[src/rtl/router_pkg.sv]
// Shared definitions for the XY-mesh switch: port numbering and arbiter FSM states.
package router_pkg;

  localparam int PORT_N = 5;
  localparam int PORT_W = $clog2(PORT_N);

  localparam logic [PORT_W-1:0] PORT_LOCAL = 3'd0;
  localparam logic [PORT_W-1:0] PORT_NORTH = 3'd1;
  localparam logic [PORT_W-1:0] PORT_EAST  = 3'd2;
  localparam logic [PORT_W-1:0] PORT_SOUTH = 3'd3;
  localparam logic [PORT_W-1:0] PORT_WEST  = 3'd4;

  typedef enum logic {
    ST_IDLE  = 1'b0,
    ST_GRANT = 1'b1
  } arb_state_t;

endpackage

[src/rtl/xy_route_calc.sv]
// Combinational dimension-ordered (X first, then Y) route computation.
// Maps a destination {dst_x, dst_y} and this router's coordinates to an output port.
module xy_route_calc
  import router_pkg::*;
#(
  parameter int X_W    = 2,
  parameter int Y_W    = 2,
  parameter int X_CORD = 0,
  parameter int Y_CORD = 0
) (
  input  logic [X_W-1:0]    dst_x,
  input  logic [Y_W-1:0]    dst_y,
  output logic [PORT_W-1:0] out_port
);

  localparam logic [X_W-1:0] X_HERE = X_W'(X_CORD);
  localparam logic [Y_W-1:0] Y_HERE = Y_W'(Y_CORD);

  // Resolve X first; only once the column matches does Y decide.
  always_comb begin
    out_port = PORT_LOCAL;
    if (dst_x > X_HERE)      out_port = PORT_EAST;
    else if (dst_x < X_HERE) out_port = PORT_WEST;
    else if (dst_y > Y_HERE) out_port = PORT_NORTH;
    else if (dst_y < Y_HERE) out_port = PORT_SOUTH;
  end

endmodule

[src/rtl/xy_route_arbiter.sv]
// Route-and-arbitrate stage: round-robin pick of a valid head packet, XY route,
// selections held until the write strobe consumes the grant.
// Optional feature: define XYA_ROUTE_ERR_EN to add the sticky route-error output err_o.
module xy_route_arbiter
  import router_pkg::*;
#(
  parameter int DATA_WIDTH = 8,
  parameter int MESH_X     = 3,
  parameter int MESH_Y     = 3,
  parameter int X_CORD     = 0,
  parameter int Y_CORD     = 0
) (
  input  logic                         clk_i,
  input  logic                         rst_ni,
  input  logic [PORT_N-1:0]            vld_input_i,
  input  logic [PORT_N*DATA_WIDTH-1:0] data_i,
  input  logic [PORT_N-1:0]            wr_en_i,
  output logic                         grant_vld_o,
  output logic [PORT_W-1:0]            mux_in_sel_o,
  output logic [PORT_W-1:0]            mux_out_sel_o
`ifdef XYA_ROUTE_ERR_EN
  ,
  output logic                         err_o
`endif
);

  localparam int X_W = $clog2(MESH_X);
  localparam int Y_W = $clog2(MESH_Y);

  arb_state_t        state;
  logic [PORT_W-1:0] rr_ptr;
  logic [PORT_W-1:0] pick_idx;
  logic              pick_vld;
  logic [X_W-1:0]    dst_x;
  logic [Y_W-1:0]    dst_y;
  logic [PORT_W-1:0] route_port;

  // Round-robin scan starting just after the last consumed port; nearest valid wins.
  always_comb begin
    int cand;
    cand     = 0;
    pick_vld = 1'b0;
    pick_idx = '0;
    for (int k = PORT_N; k >= 1; k--) begin
      cand = (int'(rr_ptr) + k) % PORT_N;
      if (vld_input_i[cand]) begin
        pick_vld = 1'b1;
        pick_idx = PORT_W'(cand);
      end
    end
  end

  // Destination fields of the candidate packet sit in its MSBs.
  always_comb begin
    dst_x = data_i[int'(pick_idx)*DATA_WIDTH + DATA_WIDTH - 1 -: X_W];
    dst_y = data_i[int'(pick_idx)*DATA_WIDTH + DATA_WIDTH - 1 - X_W -: Y_W];
  end

  xy_route_calc #(
    .X_W    (X_W),
    .Y_W    (Y_W),
    .X_CORD (X_CORD),
    .Y_CORD (Y_CORD)
  ) u_route (
    .dst_x    (dst_x),
    .dst_y    (dst_y),
    .out_port (route_port)
  );

  // Arbiter FSM: latch a selection in IDLE, hold it in GRANT until consumed or abandoned.
  always_ff @(posedge clk_i or negedge rst_ni) begin
    if (!rst_ni) begin
      state         <= ST_IDLE;
      grant_vld_o   <= 1'b0;
      mux_in_sel_o  <= '0;
      mux_out_sel_o <= '0;
      rr_ptr        <= PORT_W'(PORT_N - 1);
    end else begin
      case (state)
        ST_IDLE: begin
          if (pick_vld) begin
            mux_in_sel_o  <= pick_idx;
            mux_out_sel_o <= route_port;
            grant_vld_o   <= 1'b1;
            state         <= ST_GRANT;
          end else begin
            grant_vld_o <= 1'b0;
          end
        end
        ST_GRANT: begin
          if (|wr_en_i) begin
            rr_ptr      <= mux_in_sel_o;
            grant_vld_o <= 1'b0;
            state       <= ST_IDLE;
          end else if (!vld_input_i[mux_in_sel_o]) begin
            // Packet vanished before being written: drop the grant, keep fairness pointer.
            grant_vld_o <= 1'b0;
            state       <= ST_IDLE;
          end
        end
        default: begin
          grant_vld_o <= 1'b0;
          state       <= ST_IDLE;
        end
      endcase
    end
  end

`ifdef XYA_ROUTE_ERR_EN
  logic route_bad;

  // Destination outside the mesh, or a route back out of the port it arrived on.
  always_comb begin
    route_bad = (int'(dst_x) >= MESH_X) || (int'(dst_y) >= MESH_Y) ||
                ((route_port == pick_idx) && (route_port != PORT_LOCAL));
  end

  // Sticky error flag, evaluated only when a new grant is taken.
  always_ff @(posedge clk_i or negedge rst_ni) begin
    if (!rst_ni) begin
      err_o <= 1'b0;
    end else if (state == ST_IDLE && pick_vld && route_bad) begin
      err_o <= 1'b1;
    end
  end
`endif

endmodule

[config.mk]
export PLATFORM = asap7
export DESIGN_NAME = xy_route_arbiter
export DESIGN_NICKNAME = d
export VERILOG_FILES = /design/src/rtl/router_pkg.sv /design/src/rtl/xy_route_calc.sv /design/src/rtl/xy_route_arbiter.sv
export SDC_FILE = /design/constraint.sdc
export NUM_CORES = 1
export LEC_CHECK = 0
export ABC_AREA = 1
export BUFFER_PORTS_ARGS = -buffer_cell BUFx4_ASAP7_75t_R
export CAP_MARGIN = 20
export CORE_UTILIZATION = 59
export CORNER = TC
export CTS_BUF_LIST = BUFx8_ASAP7_75t_R
export CTS_CLUSTER_SIZE = 14
export DETAILED_ROUTE_END_ITERATION = 12
export PLACE_DENSITY = 0.89
export SLEW_MARGIN = 5
export SYNTH_ARGS = -nofsm -noshare
export SYNTH_HDL_FRONTEND = slang
export SYNTH_HIERARCHICAL = 1
export SYNTH_MINIMUM_KEEP_SIZE = 0
export SYNTH_SLANG_ARGS = --single-unit
[constraint.sdc]
# times in ps, capacitances in fF
create_clock -name clk_i -period 790 [get_ports clk_i]
set_clock_uncertainty 15 [all_clocks]
set_input_delay 197.5 -clock clk_i [delete_from_list [all_inputs] [get_ports clk_i]]
set_output_delay 197.5 -clock clk_i [all_outputs]
set_load 2 [all_outputs]
==> reports/results.ini, run 1 <==
[placed_design]
globalplace.congestion=0.5240
dp_hpwl_um=439.7
io_buffers=38

[clock_network]
cts.sinks=11
htreeDepth=1
cts.path.max_buffers=2
path_clk_slew_ps=12
cts-root-buf=BUFx8
cts_setup_buffers=0
cts_tree=built
ctsResizeCount=0
clkLatencyLatePin_ps=43
cts_buffers=3
cts_hold_buf=0

[detailed_routing]
drt_iter0_drc=31
route.detailed.drc=0
drtPass1Iterations=2
vias=2194
ant_nets=0
wl_per_cell_um=1.606
via_per_inst=6.397
finalWirelength_um=551

[timing]
post-route-min-period_ps=577.0
drv_slew=0
rsz0062_at_grt=no
max_freq_mhz=1733
finalSetupViolations=0
tightestPinTransition_ps=177.9
slew_headroom=0.4440
fin_crit_sh=0.7304
hold_viol=0
tns_ps=0

[job]
cap_violations=0

[synth]
synth_seq_area_share=0.1556
synth_area_sq_um=26.80
synth_cell_type_count=33
ys_warn_count=33
ys_ff_latch=11
avgSynthCellArea_sq_um=0.1072
syn_inst=250

[finish]
antenna_cells=0
drive_gt1_frac=0.3153
fin_nets=348
area_growth_pct=20.84
layout_commonest_cell=BUFx4
final_cell_mix=38 x BUFx4, 33 x NAND2x1, 31 x INVx1, 30 x AOI21x1, 30 x OAI21x1

[worst_setup_path]
r2r_slack_ps=213
critPathCaptureType=flip-flop
startpoint_type=flip-flop
crit_arrival_ps=588
crit_required_ps=801
path_max_fanout=16
worstSetupPathType=reg2reg

[floorplanning]
ios=59
rows=24
initial_core_util=0.6176
dieHeight_um=8.739
die_area_sq_um=76.37
core_region_area_sq_um=43.39
die_w_um=8.739

[global_routing]
grt_overflow=0
grt.total_usage=0.09030
grt_max_degree=17
grt_pass1_vias=2047
grt_pass1_wl_um=905

[hold_path]
hold_path_class=reg2reg

[status]
status=completed

## state kept, by name, indices dropped and copies added (netlist names)
register and flops:
mux_out_sel_o 3, mux_in_sel_o 3, rr_ptr 3, state 1, grant_vld_o 1
## Yosys cell counts
cell type	n	area, sq um
AND2x2	15	1.312
AND3x1	7	0.6124
AO21x1	12	1.050
AO21x2	1	0.1021
AO22x1	1	0.1312
AOI21x1	30	3.499
BUFx2	3	0.2187
BUFx3	1	0.08748
BUFx4f	1	0.1166
BUFx6f	2	0.2916
DFFASRHQNx1	11	4.170
INVx1	31	1.356
INVx2	9	0.5249
INVx4	1	0.08748
NAND2x1	33	2.887
NAND2x2	4	0.5832
NAND3x1	3	0.4811
NAND3x2	1	0.2916
NOR2x1	27	2.362
NOR2x2	2	0.2916
NOR3x1	3	0.4811
OA211x2	1	0.1166
OA21x2	11	1.123
OA22x2	1	0.1458
OAI21x1	30	3.499
OR2x2	1	0.08748
OR3x1	1	0.08748
OR4x2	1	0.1166
OR5x1	1	0.1166
TIEHIx1	1	0.04374
TIELOx1	1	0.04374
XNOR2x2	2	0.3208
XOR2x2	1	0.1604
## per-stage QoR
step	hold WS, ps	cell area, sq um	util	std cells	setup WS (ps)
after floorplan	62.09	27.24	-	260	244.1
after global placement	55.55	31.80	0.7329	339	205.2
after detailed placement	55.27	31.80	0.7329	339	203.5
after CTS	55.92	32.38	0.7463	343	214.7
after global routing	57.92	32.38	0.7463	343	185.1
final	56.14	32.38	0.7463	343	213.0
## layout make-up
cell class | instances | area, sq um
multi-input cells | 189 | 19.86
fillers | 222 | 11.01
flip-flops and latches | 11 | 4.170
repair buffers | 38 | 3.878
inverters | 41 | 1.968
well taps | 48 | 1.400
clock buffers | 3 | 0.5249
tie cells | 12 | 0.5249
clock inverters | 1 | 0.05832
## cell families (layout without fill, tap and decap cells)
kind of cell / count (synthesis) / after routing / share of synthesized area
compound gates: 87 / 87 / 0.3607
xor+xnor: 3 / 3 / 0.01795
buf+inv: 48 / 83 / 0.1001
flops: 11 / 11 / 0.1556
other cells: 2 / 12 / 0.003264
simple gates: 99 / 99 / 0.3624
## worst max-delay path, cell delays in order, from the launching register on
cell,delay [ps]
DFFASRHQNx1,131
NOR2x1,54
NAND2x1,38
OAI21x1,35
NAND2x1,21
NAND2x1,17
NAND2x1,20
OAI21x1,18
NAND2x1,18
NAND3x1,14
AOI21x1,15
OAI21x1,29
INVx2,29
AOI21x1,16
AOI21x1,15
NOR2x1,18
NOR2x2,12
AND3x1,24
AO21x1,17
## final timing paths
check,from,to,cells after the start
setup / recovery,rr_ptr[0]$_DFFE_PN0P_,mux_out_sel_o[0]$_DFFE_PN0P_,18
hold / removal,mux_out_sel_o[0]$_DFFE_PN0P_,mux_out_sel_o[0]$_DFFE_PN0P_,2
setup reg to reg,rr_ptr[0]$_DFFE_PN0P_,mux_out_sel_o[0]$_DFFE_PN0P_,18
hold reg to reg,mux_out_sel_o[0]$_DFFE_PN0P_,mux_out_sel_o[0]$_DFFE_PN0P_,2
max in group asynchronous,rst_ni,rr_ptr[2]$_DFFE_PN1P_,1
min in group asynchronous,rst_ni,grant_vld_o$_DFFE_PN0P_,1
## routing by layer
metal,global-route usage,vias up,wire length (um)
M1,-,886,-
M3,0.1891,140,281
M7,0,-,0
M6,0,0,0
M5,0.01796,0,19
M4,0.02842,20,63
M2,0.2007,1148,187
Power of run 1 is left out: the tool's default activity adds up to more than one toggle a clock period on the data nets, which glitch-free logic cannot reach.
==> run 2, diff against run 1 <==
--- a/config.mk
+++ b/config.mk
@@ -8,12 +8,12 @@
 export ABC_AREA = 1
 export BUFFER_PORTS_ARGS = -buffer_cell BUFx4_ASAP7_75t_R
 export CAP_MARGIN = 20
-export CORE_UTILIZATION = 59
+export CORE_UTILIZATION = 50
 export CORNER = TC
 export CTS_BUF_LIST = BUFx8_ASAP7_75t_R
 export CTS_CLUSTER_SIZE = 14
 export DETAILED_ROUTE_END_ITERATION = 12
-export PLACE_DENSITY = 0.89
+export PLACE_DENSITY = 0.8
 export SLEW_MARGIN = 5
 export SYNTH_ARGS = -nofsm -noshare
 export SYNTH_HDL_FRONTEND = slang
==> constraint.sdc (replaced) <==
# times in ps, capacitances in fF
create_clock -name clk_i -period 500 [get_ports clk_i]
set_clock_uncertainty 15 [all_clocks]
set_input_delay 125 -clock clk_i [delete_from_list [all_inputs] [get_ports clk_i]]
set_output_delay 125 -clock clk_i [all_outputs]
set_load 2 [all_outputs]
==> run 2 against run 1 <==
Net effect: maximum frequency grew 18%; design area grew 7.3%; routed wire length shrank 4.0%; worst hold slack lost 0.49 ps; critical path depth grew 2; sequential share of layout area shrank 0.88 points; global-route usage shrank 1.2 points; highest routed layer unchanged; non-clock buffer count grew 22; largest cell class unchanged.
==> reports/results.ini, run 2 (synthesis results as in run 1) <==
[clock_network]
cts.path.max_buffers=2
path_clk_slew_ps=12
cts_buffers=3
htreeDepth=1
cts-root-buf=BUFx8
cts.sinks=11
cts_tree=built
clkLatencyLatePin_ps=43

[placed_design]
globalplace.congestion=0.5714
placed_area_sq_um=33.34
dp_hpwl_um=456.3
io_buffers=38

[detailed_routing]
route.detailed.drc=0
drt-m2-wl_um=193
dr_wl_m4_um=52
vias=2223
ant_nets=0
drtPass1Iterations=3
finalWirelength_um=529
via_per_inst=6.024
wl_m3_um=267
wl_per_cell_um=1.434
drt_iter0_drc=20

[timing]
hold_viol=0
fin_crit_sh=0.9805
max_freq_mhz=2040
slew_headroom=0.7713
post-route-min-period_ps=490.3
drv_slew=0
finalSetupViolations=0
tightestPinTransition_ps=73.19

[status]
status=completed

[floorplanning]
dieHeight_um=9.320
die_w_um=9.320
rows=26
initial_core_util=0.5236
die_area_sq_um=86.86
ios=59
core_region_area_sq_um=51.18

[hold_path]
hold-path-endpoint=mux_out_sel_o[0]$_DFFE_PN0P_
hold_path_class=reg2reg
hold_start=mux_out_sel_o[0]$_DFFE_PN0P_
min_path_cells=2

[worst_setup_path]
critPathCaptureType=flip-flop
crit_family=compound AO/OA/AOI/OAI gates
startpoint_type=flip-flop
r2r_cells=20
cp_slowest_cell=DFFASRHQNx1
r2r_slack_ps=10
r2r-start=rr_ptr[2]$_DFFE_PN1P_
crit_required_ps=510
cp_cell_sequence=BUFx3 -> NOR2x1 -> NAND2x1 -> BUFx3 -> NAND2x1 -> INVx1 -> OAI21x1 -> AOI21x1 -> OAI21x1 -> NOR2x1 -> OAI21x1 -> AOI21x1 -> OAI21x1 -> NAND2x1 -> AOI21x1 -> AOI21x1 -> INVx2 -> NAND2x2 -> AND3x1 -> AO21x1
path_max_fanout=10
worstSetupPathType=reg2reg
r2r-end=mux_out_sel_o[1]$_DFFE_PN0P_
worst-path-buf-inv=4
crit_arrival_ps=501
slowest_delay_ps=62

[global_routing]
grt_max_degree=12
grt_overflow=0
grt.total_usage=0.07793
grt_pass1_vias=2140
grt_pass1_wl_um=901

[finish]
fin_nets=370
drive_gt1_frac=0.3659
fin_area_sq_um=34.76
layout_commonest_cell=BUFx4
antenna_cells=0
final_cell_mix=38 x BUFx4, 32 x NAND2x1, 31 x INVx1, 30 x AOI21x1, 30 x OAI21x1
top_regs=mux_in_sel_o x3, mux_out_sel_o x3, rr_ptr x3
area_growth_pct=29.71

[job]
cap_violations=0

==> run 2: layer usage <==
layer / part of all wire / vias up / global-route usage
M7: 0 / - / 0
M6: 0 / 0 / 0
M5: 0.028 / 0 / 0.01224
M4: 0.098 / 15 / 0.02860
M3: 0.50 / 117 / 0.1578
M2: 0.36 / 1161 / 0.1787
M1: - / 930 / -
==> run 2: repair_timing <==
item	CTS	global route
setup endpoints to repair	1	2
pin swaps	0	4
setup buffers	1	6
gates resized for setup	0	3
hold endpoints to repair	0	0
hold buffers	0	0
==> run 2: tightest hold or removal path, delay by kind of cell, from the launching register on <==
kind                   cells  cell delay (ps)
AOI/OAI and AO/OA          1               21
buffers and inverters      1               11
DFF                        1               52
==> run 2: cell type report <==
cell class | instances | area (sq um)
Tap cell | 52 | 1.516
Fill cell | 309 | 16.42
Tie cell | 12 | 0.5249
Timing Repair Buffer | 60 | 6.080
Clock inverter | 1 | 0.05832
Sequential cell | 11 | 4.170
Inverter | 41 | 1.968
Clock buffer | 3 | 0.5249
Multi-Input combinational cell | 189 | 19.92
==> run 2: worst max-delay path by stage <==
stage,from,end,cells after the start
6_report,rr_ptr[2]$_DFFE_PN1P_,mux_out_sel_o[1]$_DFFE_PN0P_,20
3_5_place_dp,rr_ptr[2]$_DFFE_PN1P_,mux_out_sel_o[0]$_DFFE_PN0P_,20
3_3_place_gp,rr_ptr[2]$_DFFE_PN1P_,mux_out_sel_o[0]$_DFFE_PN0P_,20
5_1_grt,rr_ptr[2]$_DFFE_PN1P_,mux_out_sel_o[0]$_DFFE_PN0P_,22
2_1_floorplan,rr_ptr[1]$_DFFE_PN0P_,mux_out_sel_o[0]$_DFFE_PN0P_,18
4_1_cts,rr_ptr[0]$_DFFE_PN0P_,mux_out_sel_o[1]$_DFFE_PN0P_,19
==> run 2: per-stage QoR <==
step / setup WS [ps] / setup TNS, ps / hold slack (ps) / utilization / cells
floorplan: 22.10 / 0 / 62.09 / - / 260
global placement: 2.431 / 0 / 55.50 / 0.6516 / 358
detailed placement: -1.867 / -2.894 / 55.40 / 0.6516 / 358
CTS: 0.4482 / 0 / 55.83 / 0.6647 / 363
global route: -5.310 / -8.163 / 57.36 / 0.6792 / 369
finish: 9.733 / 0 / 55.65 / 0.6792 / 369
Power of run 2 is left out for the same reason.
